==> config.mk <==
export PLATFORM = ihp-sg13g2
export DESIGN_NAME = sign_div
export DESIGN_NICKNAME = d
export VERILOG_FILES = /design/src/rtl/sign_div_pkg.sv /design/src/rtl/div_step.sv /design/src/rtl/sign_div.sv
export SDC_FILE = /design/constraint.sdc
export NUM_CORES = 1
export LEC_CHECK = 0
export BUFFER_PORTS_ARGS = -buffer_cell sg13g2_buf_4
export CORE_AREA = 20 20 225 177
export CTS_BUF_LIST = sg13g2_buf_8
export CTS_CLUSTER_DIAMETER = 40
export DETAILED_ROUTE_END_ITERATION = 10
export DIE_AREA = 0 0 245 197
export PLACE_DENSITY = 0.6
export RECOVER_POWER = 50
export SLEW_MARGIN = 30
export SYNTH_ARGS = -nofsm -noshare
export SYNTH_HDL_FRONTEND = slang
export SYNTH_SLANG_ARGS = --single-unit
export TNS_END_PERCENT = 100
==> constraint.sdc <==
create_clock -name clk -period 5.5 [get_ports clk]
set_input_delay 0.825 -clock clk [delete_from_list [all_inputs] [get_ports clk]]
set_output_delay 0.825 -clock clk [all_outputs]
set_load 0.02 [all_outputs]
==> src/rtl/sign_div_pkg.sv <==
// Shared types and constants for the signed iterative divider.
// Holds the FSM state encoding, default widths and the exception quotients.
// Optional feature macro used by sign_div: SIGN_DIV_FAST_EXC_EN.
package sign_div_pkg;

  typedef enum logic [2:0] {
    IDLE,
    CONV,
    DIV,
    FIX,
    DONE
  } state_t;

  localparam int DW_DEF = 16;
  localparam int VW_DEF = 8;

  // Quotient for divide-by-zero: all ones (-1); truncate to the quotient width.
  localparam logic [63:0] DZ_QUOT = '1;

  // Quotient for overflow: the most-negative value of a w-bit word.
  function automatic logic [63:0] ovf_quot(input int w);
    return 64'd1 << (w - 1);
  endfunction

endpackage

==> src/rtl/div_step.sv <==
// One restoring-division step on magnitudes.
// Purely combinational: shifts in one dividend bit, subtracts if it fits.
// Remainder input is always below the divisor, so VW bits suffice for it.
module div_step
  import sign_div_pkg::*;
#(
  parameter int VW = VW_DEF
) (
  input  logic [VW-1:0] rem_in,
  input  logic          dvd_bit,
  input  logic [VW-1:0] dvs,
  output logic [VW-1:0] rem_out,
  output logic          q_bit
);

  logic [VW:0] part;

  // Compare the widened partial remainder and subtract or restore.
  always_comb begin
    part    = {rem_in, dvd_bit};
    q_bit   = (part >= {1'b0, dvs});
    rem_out = q_bit ? (part[VW-1:0] - dvs) : part[VW-1:0];
  end

endmodule

==> src/rtl/sign_div.sv <==
// Iterative signed divider: sign-magnitude, one quotient bit per cycle.
// Latency: out_valid DW+2 edges after accept (2 for exceptions with SIGN_DIV_FAST_EXC_EN).
// Backpressure: result and flags hold in DONE until out_ready; in_ready only in IDLE.
module sign_div
  import sign_div_pkg::*;
#(
  parameter int DW = DW_DEF,
  parameter int VW = VW_DEF
) (
  input  logic          clk,
  input  logic          rst,
  input  logic          in_valid,
  output logic          in_ready,
  input  logic [DW-1:0] dividend,
  input  logic [VW-1:0] divisor,
  output logic          out_valid,
  input  logic          out_ready,
  output logic [DW-1:0] quotient,
  output logic [VW-1:0] remainder,
  output logic          div_zero,
  output logic          ovf
);

  localparam int            CW      = $clog2(DW + 1);
  localparam logic [DW-1:0] Q_DZ    = DW'(DZ_QUOT);
  localparam logic [DW-1:0] Q_OVF   = DW'(ovf_quot(DW));
  localparam logic [CW-1:0] CNT_TOP = CW'(DW - 1);

  state_t        state;
  logic [DW-1:0] dvd_raw;
  logic [VW-1:0] dvs_raw;
  logic          dvd_neg;
  logic          dvs_neg;
  // One extra bit so the magnitude of the most-negative dividend is representable.
  logic [DW:0]   dvd_abs;
  logic [VW-1:0] dvs_abs;
  logic          dz_f;
  logic          ov_f;
  logic [CW-1:0] cnt;
  logic [VW-1:0] rem;
  logic [DW-1:0] quo;
  logic [VW-1:0] step_rem;
  logic          step_q;
  logic          dz_now;
  logic          ov_now;

  assign dz_now = (dvs_raw == '0);
  assign ov_now = (dvd_raw == Q_OVF) && (dvs_raw == '1);

  div_step #(.VW(VW)) u_step (
    .rem_in  (rem),
    .dvd_bit (dvd_abs[cnt]),
    .dvs     (dvs_abs),
    .rem_out (step_rem),
    .q_bit   (step_q)
  );

  // Control FSM with registered handshake, result and flag outputs.
  always_ff @(posedge clk or posedge rst) begin
    if (rst) begin
      state     <= IDLE;
      in_ready  <= 1'b1;
      out_valid <= 1'b0;
      quotient  <= '0;
      remainder <= '0;
      div_zero  <= 1'b0;
      ovf       <= 1'b0;
      dvd_raw   <= '0;
      dvs_raw   <= '0;
      dvd_neg   <= 1'b0;
      dvs_neg   <= 1'b0;
      dvd_abs   <= '0;
      dvs_abs   <= '0;
      dz_f      <= 1'b0;
      ov_f      <= 1'b0;
      cnt       <= '0;
      rem       <= '0;
      quo       <= '0;
    end else begin
      case (state)
        IDLE: begin
          if (in_valid && in_ready) begin
            dvd_raw  <= dividend;
            dvs_raw  <= divisor;
            dvd_neg  <= dividend[DW-1];
            dvs_neg  <= divisor[VW-1];
            in_ready <= 1'b0;
            div_zero <= 1'b0;
            ovf      <= 1'b0;
            state    <= CONV;
          end
        end
        CONV: begin
          dvd_abs <= dvd_neg ? ({1'b0, ~dvd_raw} + 1'b1) : {1'b0, dvd_raw};
          dvs_abs <= dvs_neg ? (~dvs_raw + 1'b1) : dvs_raw;
          dz_f    <= dz_now;
          ov_f    <= ov_now;
          cnt     <= CNT_TOP;
          rem     <= '0;
`ifdef SIGN_DIV_FAST_EXC_EN
          state   <= (dz_now || ov_now) ? FIX : DIV;
`else
          state   <= DIV;
`endif
        end
        DIV: begin
          rem <= step_rem;
          quo <= {quo[DW-2:0], step_q};
          cnt <= cnt - 1'b1;
          if (cnt == '0) begin
            state <= FIX;
          end
        end
        FIX: begin
          if (dz_f) begin
            quotient  <= Q_DZ;
            remainder <= '0;
          end else if (ov_f) begin
            quotient  <= Q_OVF;
            remainder <= '0;
          end else begin
            quotient  <= (dvd_neg ^ dvs_neg) ? (~quo + 1'b1) : quo;
            remainder <= dvd_neg ? (~rem + 1'b1) : rem;
          end
          div_zero  <= dz_f;
          ovf       <= ov_f;
          out_valid <= 1'b1;
          state     <= DONE;
        end
        DONE: begin
          if (out_ready) begin
            out_valid <= 1'b0;
            in_ready  <= 1'b1;
            state     <= IDLE;
          end
        end
        default: state <= IDLE;
      endcase
    end
  end

endmodule

# ---- Yosys cells after proc, flatten, opt, wreduce, memory -nomap -nowiden
# Cells that the tools add are included.
# Widths: inputs -> output; s select.
dict set report word_totals {
  regBits 113
  in_bits 28
  output_inout_bits 28
  elab_cells 78
}
dict set report op_classes {
  addsub 6
  n_lt_le_gt_ge 2
  eq_ne 9
  muxes 24
  bitwise_logic 5
  reduce_logical 14
}
# op n
set op_table {}
lappend op_table {{$mux 16} 3}
lappend op_table {{$mux 8} 5}
lappend op_table {{$not 16->16} 2}
lappend op_table {{$add 16x1->17 const B} 1}
lappend op_table {{$mux 17} 1}
lappend op_table {{$add 16x1->16 const B} 1}
lappend op_table {{$add 8x1->8 const B} 2}
lappend op_table {{$eq 16x16->1 const B} 1}
lappend op_table {{$not 8->8} 2}
lappend op_table {{$pmux 8 s2} 1}
lappend op_table {{$pmux 3 s5} 1}
lappend op_table {{$pmux 5 s2} 1}
lappend op_table {{$ge 9x8->1} 1}
lappend op_table {{$mux 3} 3}
lappend op_table {{$eq 8x8->1 const B} 1}
lappend op_table {{$logic_not 8->1} 1}
lappend op_table {{$pmux 1 s2} 4}
lappend op_table {{$reduce_bool 2->1} 4}
lappend op_table {{$sub 8x8->8} 1}
lappend op_table {{$eq 3x2->1 const B} 2}
lappend op_table {{$lt 5x6->1 const B} 1}
lappend op_table {{$ne 2x2->1 const B} 3}
lappend op_table {{$reduce_and 2->1} 3}
lappend op_table {{$reduce_and 3->1} 2}
lappend op_table {{other kinds (9)} 13}

# ---- Depth between registers and ports, before layout
# Gate-level depths: netlist (run 1).
dict set report depth {
  word_depth 5
  mapped_depth 11
  mapped_depth_nobuf 8
}

# ---- Hierarchy
# A second synthesis (run 1) with hierarchy kept.
dict set report unflattened {
  hier_cells 658
  area_unflattened_um2 11143.7
}
# module instances cells_each area_per_inst_um2 seq_area_each_um2
set modules_own_cells {}
lappend modules_own_cells {sign_div 1 581 10354.5 5388.8}
lappend modules_own_cells {div_step 1 77 789.2 0.0}

# ---- Worst setup path before layout (run 1)
# No wires, ideal clock.
dict set report synth_timing {
  path_type {input to register}
  startpoint {input in_valid}
  endpoint {register dvd_raw[3]}
  arrival_ns 1.474
  required_time_ns 5.378
  path_slack_ns 3.904
  cell_stages 4
  n_path_buf 1
  path_cell_list {nand2_1 > nor4_1 > buf_1 > mux2_1}
}
dict set report synth_via {
  elab_chain_len 2
}
# item line_no
set synth_rtl {}
lappend synth_rtl {{from (decl)} sign_div.sv:12} ;# input logic in_valid,
lappend synth_rtl {{$logic_and 1x1->1} sign_div.sv:82} ;# if (in_valid && in_ready) begin
lappend synth_rtl {{$reduce_and 2->1 (no source line)} -}
lappend synth_rtl {{to (signal assigned)} sign_div.sv:83} ;# dvd_raw <= dividend;
lappend synth_rtl {{to (decl)} sign_div.sv:30} ;# logic [DW-1:0] dvd_raw;
# Every way passes these cells.
# A chain may end at the register's enable or synchronous reset.

==> flow_summary.yaml, run 1 <==
clock_tree:
  cts_buffers: 17
  clk_pin_slew_worst_paths_ns: 0.03
  cts.sinks: 110
  htreeDepth: 4
  clock_latency_ns: 0.24
  hold_buffers: 0
  cts_root_buffer: "buf_8"
  cts_setup_buffers: 0
  cts_buffer_depth: 2
  cts_tree: "done"
  cts.repair.resized: 0
route:
  firstDrtPassIters: 4
  drc_errors: 0
  ant_nets: 0
  viasPerCell: 6.36
  dr.first_iter.drc_count: 199
  post_drt_wl_per_cell_um: 27.4
  vias: 4656
  routed_wl_um: 20100
power_and_ir_drop:
  p_seq_share_pct: 71.1
  fin_total_pwr_mw: 1.51
  p_leak_nw: 1250
  p_per_area_mw_per_mm2: 128
  p_switching_mw: 0.198
  switching_share_pct: 13.1
  clkPwrFrac_pct: 27.3
  p_int_mw: 1.31
  ir_worst_vdd_v: 0.00147
  power_frac_comb_pct: 1.6
final_layout:
  fin_cells: 732
  drive_above_1_share_pct: 6.83
  finalNetCount: 760
  finalInstanceArea_mm2: 0.0118
  area_growth_pct: 8.36
  nFillCells: 1949
  diodes: 0
floorplanning:
  rows: 40
  tap_cells: 0
  io_pins: 56
  die_y_um: 197
  placeableCoreArea_mm2: 0.0309
  start_util_pct: 35.3
  die_x_um: 245
  dieArea_mm2: 0.0483
sta:
  drv_slew: 0
  skew_ns: 0.00606
  fanout_violations: 1
  setup_viol_count_final: 0
  holdWs_ns: 0.281
  finalCritPeriodShare_pct: 41.4
  tightest_slew_ns: 0.335
  fmax_mhz: 439
  max-slew-margin-rel_pct: 86.6
  layout_min_cycle_time_ns: 2.28
  rsz0062_at_grt: "false"
  finalHoldViolations: 0
  tns_ns: 0
min_path:
  min_path_type: "flip-flop to flip-flop"
placed_design:
  dpl-instance-area_mm2: 0.0116
  portBuffers: 55
  hpwl_um: 15900
  gp_congestion: 0.493
  dp_cells: 713
critical_path:
  slowest_stage: "buf_1"
  r2r-end: "rem[4]"
  cp_max_fo: 8
  max_stage_delay_ns: 0.25
  start_kind: "input port"
  cp_cell_sequence: "dlygate4sd2_1 > inv_1 > buf_1 > buf_1 > buf_1 > buf_1 > buf_1 > buf_1"
  reg2reg_depth: 10
  endpoint: "dvd_abs[10]"
  path_common_cell: "buf_1"
  path_class: "input port to asynchronous set/reset pin"
  critPathRequiredTime_ns: 5.57
  end_kind: "asynchronous set/reset pin"
  rrSetupSlack_ns: 3.36
  crit_start: "rst"
  reg2reg_from: "cnt[0]"
  cp.arrival_ns: 2.35
synth:
  syn_area_mm2: 0.0109
  yosysUniqueCellTypes: 38
  synthFlopType: "dfrbpq_1"
  synthesis.nets: 676
  synth_seq_cells: 110
  synthesis.instances: 648
  synth_most_common_cell: "dfrbpq_1"
  synth.area.top_cells: "dfrbpq_1, o21ai_1, mux2_1, nand2_1, xnor2_1"
  ys_seq_area_share_pct: 49.4
  yosysWarnings: 1
  synth_top_area_share_pct: 49.4
  synth_top_area_cell: "dfrbpq_1"
  synth.top_cells.by_count: "dfrbpq_1, nand2_1, o21ai_1"
  synth.avg_cell_area_um2: 16.8
grt:
  grt_pass1_wl_um: 32300
  grt_pass1_vias: 4958
  grt_usage_pct: 5.64
  overflow: 0
  grt_max_degree: 17
  antenna_found_initial: 0
run_status:
  status: "finished with violations"
  violations: "fanout limit"
flow_run:
  drv_cap: 0
per-layer routing:
metal	vias to the layer above	track usage, %	routed length (µm)
Metal1	2453	-	-
Metal2	2158	13.6	10600
Metal3	45	9.45	9270
Metal4	0	0	163
Metal5	-	0	0
stage by stage:
| stage | util (%) | setup WS (ns) |
|---|---|---|
| after detailed placement | 37.6 | 3.12 |
| after floorplan | - | 2.58 |
| after global placement | 37.6 | 3.21 |
| after global routing | 38.3 | 3.13 |
| final | 38.3 | 3.22 |
| after CTS | 39.0 | 3.37 |
critical path: cells and delay by family:
family                 cells  cell delay [ns]
buffers and inverters      8             1.52
layout make-up:
| class | count | area (µm²) | area share (%) |
|---|---|---|---|
| sequential | 110 | 5390 | 45.6 |
| clock buffer | 17 | 401 | 3.39 |
| inverter | 28 | 152 | 1.29 |
| multi-input combinational | 460 | 4850 | 41.0 |
| clock inverter | 2 | 10.9 | 0.0921 |
| timing repair buffer | 115 | 1020 | 8.65 |
cells in the final DEF (no fill, tap or decap), types with 2 or more instances in the layout:
master	count
dfrbpq_1	110
nand2_1	90
buf_1	89
o21ai_1	77
mux2_1	37
xnor2_1	32
a21oi_1	31
inv_1	30
nor2_1	24
buf_4	24
xor2_1	20
nor2b_1	20
nand3_1	19
buf_8	17
nor3_1	16
nand4_1	13
nor4_1	12
nand2b_1	12
and2_1	10
a21o_1	9
a22oi_1	6
or2_1	5
a221oi_1	4
nand3b_1	4
or3_1	3
or4_1	2
mux4_1	2
or2_2	2
nand2b_2	2
and3_1	2
dlygate4sd2_1	2
registers in the layout (all words and copies together) (netlist names):
| register | cells |
|---|---|
| rem | 8 |
| dvd_abs | 16 |
| ovf | 1 |
| dvs_raw | 8 |
| cnt | 5 |
| quotient | 16 |
| out_valid | 1 |
| div_zero | 1 |
| dz_f | 1 |
| state | 3 |
| quo | 16 |
| in_ready | 1 |
| dvs_abs | 8 |
| dvd_raw | 16 |
| ov_f | 1 |
| remainder | 8 |
power groups by stage:
stage / Combinational (mW) / Clock (mW) / Sequential, mW
floorplan: 0.00774 / 0 / 1.09
global placement: 0.0238 / 0 / 1.08
detailed placement: 0.0246 / 0 / 1.08
CTS: 0.0247 / 0.422 / 1.07
global route: 0.0260 / 0.446 / 1.07
finish: 0.0240 / 0.413 / 1.07
cells by family (layout without fill, tap and decap cells):
family                 count (synthesis)  in the layout  share of synthesized area (%)
AND/OR/NAND/NOR                      241            241                           19.5
AO/OA/AOI/OAI                        128            128                           11.3
flip-flops                           110            110                           49.4
buffers and inverters                 78            162                           6.08
XOR/XNOR                              52             52                           6.92
multiplexers                          39             39                           6.85
how the worst min path moves through the flow:
stage	from	to	slack, ns	depth (start not counted)
after floorplan	dvd_abs[8]	dvd_abs[8]	0.26	2
after global placement	quotient[7]	quotient[7]	0.28	2
after detailed placement	quo[4]	quo[5]	0.28	2
after CTS	dvd_abs[10]	dvd_abs[10]	0.29	2
after global routing	remainder[3]	remainder[3]	0.30	2
final	quotient[2]	quotient[2]	0.28	2
Power figures use the tool's default switching activity.
==> run 2, diff against run 1 <==
- clock period: 5.5 -> 2.1 ns (I/O delays scaled with it)
==> flow_summary.yaml, run 2 (synthesis results as in run 1) <==
run_status:
  status: "finished with violations"
  violations: "fanout limit"
min_path:
  min_path_type: "input port to flip-flop"
  min_from: "dividend[8]"
  min_path_cells: 3
sta:
  tns_ns: 0
  fmax_mhz: 530
  tightest_slew_ns: 0.381
  drv_slew: 0
  skew_ns: 0.00539
  setup_viol_count_final: 0
  holdWs_ns: 0.237
  finalCritPeriodShare_pct: 89.9
  layout_min_cycle_time_ns: 1.89
  max-slew-margin-rel_pct: 84.8
  finalHoldViolations: 0
  fanout_violations: 1
  rsz0062_at_grt: "false"
route:
  vias: 4644
  viasPerCell: 6.34
  drc_errors: 0
  routed_wl_um: 19900
  dr.first_iter.drc_count: 216
  firstDrtPassIters: 4
  post_drt_wl_per_cell_um: 27.1
  ant_nets: 0
grt:
  grt.busiest_layer: "Metal2"
  grt_pass1_vias: 4851
  gr-usage-metal4_pct: 0
  grt_usage_pct: 5.51
  grt_pass1_wl_um: 31400
  antenna_found_initial: 0
  grt_use_metal3_pct: 9.41
  grt_max_degree: 17
  metal2_usage_pct: 13.0
  overflow: 0
floorplanning:
  rows: 40
  die_x_um: 245
  dieArea_mm2: 0.0483
  io_pins: 56
  start_util_pct: 35.3
  placeableCoreArea_mm2: 0.0309
  tap_cells: 0
  die_y_um: 197
final_layout:
  finalInstanceArea_mm2: 0.0119
  diodes: 0
  drive_above_1_share_pct: 7.50
  seq_area_mm2: 0.00539
  nFillCells: 1939
  final_common_cell: "dfrbpq_1"
  fin_cells: 733
  finalNetCount: 761
  mostFrequentLayoutCells: "dfrbpq_1, nand2_1, buf_1, o21ai_1, mux2_1"
  area_growth_pct: 8.63
  multi_input_area_mm2: 0.00486
clock_tree:
  clk_pin_slew_worst_paths_ns: 0.03
  cts_setup_buffers: 0
  htreeDepth: 4
  cts_buffer_depth: 2
  cts_root_buffer: "buf_8"
  cts.repair.resized: 0
  cts_buffers: 17
  cts_tree: "done"
  cts.sinks: 110
  hold_buffers: 0
  clock_latency_ns: 0.23
critical_path:
  max_stage_delay_ns: 0.27
  path_class: "flip-flop to flip-flop"
  critPathRequiredTime_ns: 2.22
  cp.arrival_ns: 2.01
  reg2reg_depth: 10
  crit_start: "cnt[0]"
  end_kind: "flip-flop"
  cp_max_fo: 8
  start_kind: "flip-flop"
  slowest_stage: "nand4_1"
  reg2reg_from: "cnt[0]"
  cp_cell_sequence: "buf_1 > nor2b_1 > nand3_1 > nand4_1 > nand3_1 > nand4_1 > a22oi_1 > buf_1 > o21ai_1 > or3_1"
power_and_ir_drop:
  p_int_mw: 3.43
  p_seq_share_pct: 70.8
  power_frac_comb_pct: 1.6
  clkPwrFrac_pct: 27.6
  p_leak_nw: 1250
  p_per_area_mw_per_mm2: 335
  p_switching_mw: 0.533
  ir_worst_vdd_v: 0.00372
  switching_share_pct: 13.4
placed_design:
  portBuffers: 55
  dp_cells: 714
  hpwl_um: 15800
  dpl-instance-area_mm2: 0.0117
  gp_congestion: 0.493
flow_run:
  drv_cap: 0
==> run 2: metrics by stage <==
stage	utilization, %	power [mW]	setup slack [ns]
after CTS	39.0	3.99	0.246
after detailed placement	37.7	2.90	0.242
after global routing	38.3	4.06	0.0808
final	38.3	3.97	0.213
after global placement	37.7	2.90	0.347
after floorplan	-	2.86	0.551
==> run 2: power groups by stage <==
stage                     Combinational (mW)  Clock (mW)  Sequential (mW)
after global placement                0.0621           0             2.84
after CTS                             0.0647        1.12             2.81
after floorplan                       0.0202           0             2.84
after global routing                  0.0686        1.18             2.81
final                                 0.0623        1.09             2.81
after detailed placement              0.0643           0             2.84
==> run 2: area by class of cell <==
type                       count  share of cell area (%)
sequential                   110                    45.5
multi-input combinational    460                    41.0
timing repair buffer         116                    8.78
clock buffer                  17                    3.38
inverter                      28                    1.29
clock inverter                 2                  0.0918
==> run 2: final timing paths <==
check / to / slack (ns)
hold / removal: dvd_raw[8] / 0.24
min in group asynchronous: out_valid / 0.57
hold reg to reg: remainder[6] / 0.28
max in group asynchronous: remainder[5] / 0.85
setup / recovery: rem[4] / 0.21
setup reg to reg: rem[4] / 0.21
==> run 2: critical path: cells and delay by family, from the launching register on <==
kind	cells	cell delay (ns)
AO/OA/AOI/OAI	2	0.25
buffers and inverters	2	0.39
flip-flops	1	0.23
AND/OR/NAND/NOR	6	0.90
==> run 2: layer usage <==
metal / part of all wire, % / routed length (µm) / up-vias
Metal5: 0 / 0 / -
Metal4: 1.2 / 234 / 0
Metal3: 47 / 9400 / 58
Metal2: 51 / 10200 / 2129
Metal1: - / - / 2457
==> run 3, diff against run 2 <==
--- a/config.mk
+++ b/config.mk
@@ -7,10 +7,10 @@
 export LEC_CHECK = 0
 export BUFFER_PORTS_ARGS = -buffer_cell sg13g2_buf_4
-export CORE_AREA = 20 20 225 177
+export CORE_AREA = 20 20 201 159
 export CTS_BUF_LIST = sg13g2_buf_8
 export CTS_CLUSTER_DIAMETER = 40
 export DETAILED_ROUTE_END_ITERATION = 10
-export DIE_AREA = 0 0 245 197
-export PLACE_DENSITY = 0.6
+export DIE_AREA = 0 0 221 179
+export PLACE_DENSITY = 0.72
 export RECOVER_POWER = 50
 export SLEW_MARGIN = 30
==> constraint.sdc (replaced) <==
create_clock -name clk -period 2.1 [get_ports clk]
set_input_delay 0.21 -clock clk [delete_from_list [all_inputs] [get_ports clk]]
set_output_delay 0.21 -clock clk [all_outputs]
set_load 0.02 [all_outputs]
==> flow_summary.yaml, run 3 (synthesis results as in run 1) <==
final_layout:
  finalNetCount: 761
  diodes: 0
  mostFrequentLayoutCells: "dfrbpq_1, nand2_1, buf_1, o21ai_1, mux2_1"
  area_growth_pct: 8.66
  final_common_cell: "dfrbpq_1"
  drive_above_1_share_pct: 7.37
  fin_cells: 733
floorplanning:
  die_y_um: 179
  start_util_pct: 44.4
  rows: 36
  dieArea_mm2: 0.0396
  tap_cells: 0
  io_pins: 56
  placeableCoreArea_mm2: 0.0246
  die_x_um: 221
power_and_ir_drop:
  p_per_area_mw_per_mm2: 333
  p_leak_nw: 853
  ir_worst_vdd_v: 0.00473
clock_tree:
  clk_pin_slew_worst_paths_ns: 0.03
  cts_root_buffer: "buf_8"
  clock_latency_ns: 0.23
  cts_buffers: 17
  cts.repair.resized: 0
  cts_tree: "done"
  cts.sinks: 110
  cts_buffer_depth: 2
  cts_setup_buffers: 0
  hold_buffers: 0
  htreeDepth: 4
route:
  firstDrtPassIters: 4
  dr.first_iter.drc_count: 247
  drc_errors: 0
  routed_wl_um: 19400
  ant_nets: 0
  viasPerCell: 6.47
  post_drt_wl_per_cell_um: 26.4
  vias: 4740
min_path:
  min_path_type: "input port to flip-flop"
  min_path_cells: 3
  min_from: "dividend[8]"
  hold_end: "dvd_raw[8]"
placed_design:
  hpwl_um: 15400
  portBuffers: 55
  dp_cells: 714
  gp_congestion: 0.504
grt:
  grt_pass1_wl_um: 31200
  grt_max_degree: 17
  grt_usage_pct: 6.74
  overflow: 0
  grt_pass1_vias: 4874
  antenna_found_initial: 0
critical_path:
  r2r-end: "rem[4]"
  end_kind: "flip-flop"
  critPathRequiredTime_ns: 2.22
  cp.arrival_ns: 2.01
  start_kind: "flip-flop"
  reg2reg_from: "cnt[0]"
  reg2reg_depth: 10
  rrSetupSlack_ns: 0.20
  cp_max_fo: 8
  crit_start: "cnt[0]"
  path_class: "flip-flop to flip-flop"
sta:
  setup_viol_count_final: 0
  tns_ns: 0
  skew_ns: 0.00270
  finalCritPeriodShare_pct: 90.3
  drv_slew: 0
  fanout_violations: 1
  max-slew-margin-rel_pct: 80.9
  tightest_slew_ns: 0.478
  rsz0062_at_grt: "false"
  finalHoldViolations: 0
  layout_min_cycle_time_ns: 1.90
  fmax_mhz: 527
run_status:
  status: "finished with violations"
  violations: "fanout limit"
flow_run:
  drv_cap: 0
==> run 3: changes by cell type in the layout (fill, tap and decap cells not counted) <==
cell | before | now
buf_4 | 26 | 27
buf_1 | 87 | 88
buf_2 | 2 | 0
==> run 3: area by class of cell <==
| class | instances | area, µm² |
|---|---|---|
| clock buffer | 17 | 401 |
| inverter | 28 | 152 |
| clock inverter | 2 | 10.9 |
| multi-input combinational | 460 | 4860 |
| timing repair buffer | 116 | 1050 |
| sequential | 110 | 5390 |
| fill | 1421 | 12700 |
==> run 3: worst max-delay path by stage <==
stage	to	slack (ns)	cells after the start
CTS	rem[4]	0.23	10
global route	rem[6]	0.05	10
detailed placement	rem[4]	0.23	10
finish	rem[4]	0.20	10
global placement	rem[4]	0.35	10
floorplan	rem[4]	0.55	11
==> run 3: worst max-delay path, stage by stage (launching register included) <==
cell	delay, ns
dfrbpq_1	0.24
buf_1	0.21
mux2_1	0.16
o21ai_1	0.09
or3_2	0.21
nand3_1	0.07
nand4_1	0.25
a22oi_1	0.15
buf_1	0.19
and3_1	0.15
or3_1	0.08
==> run 3: stage by stage <==
step | instance area [µm²] | total power [mW] | util (%) | hold slack [ns] | worst slack, ns
CTS | 12100 | 3.97 | 49.1 | 0.124 | 0.230
floorplan | 10900 | 2.86 | - | 0.262 | 0.551
detailed placement | 11600 | 2.90 | 47.4 | 0.279 | 0.231
global placement | 11600 | 2.90 | 47.4 | 0.268 | 0.354
finish | 11900 | 3.95 | 48.3 | 0.138 | 0.204
global route | 11900 | 4.04 | 48.3 | 0.131 | 0.0517
==> run 3: where the power goes <==
| part | switching (mW) | internal, mW |
|---|---|---|
| clock | 0.484 | 0.593 |
| sequential | 0 | 2.81 |
| combinational | 0.0327 | 0.0288 |
==> run 3: per-layer routing <==
layer / routed length (µm) / GRT usage, % / up-vias / share of wire (%)
Metal5: 57 / 0 / - / 0.29
Metal4: 597 / 0.0228 / 4 / 3.1
Metal3: 8820 / 11.1 / 114 / 46
Metal2: 9880 / 16.5 / 2167 / 51
Metal1: - / - / 2455 / -
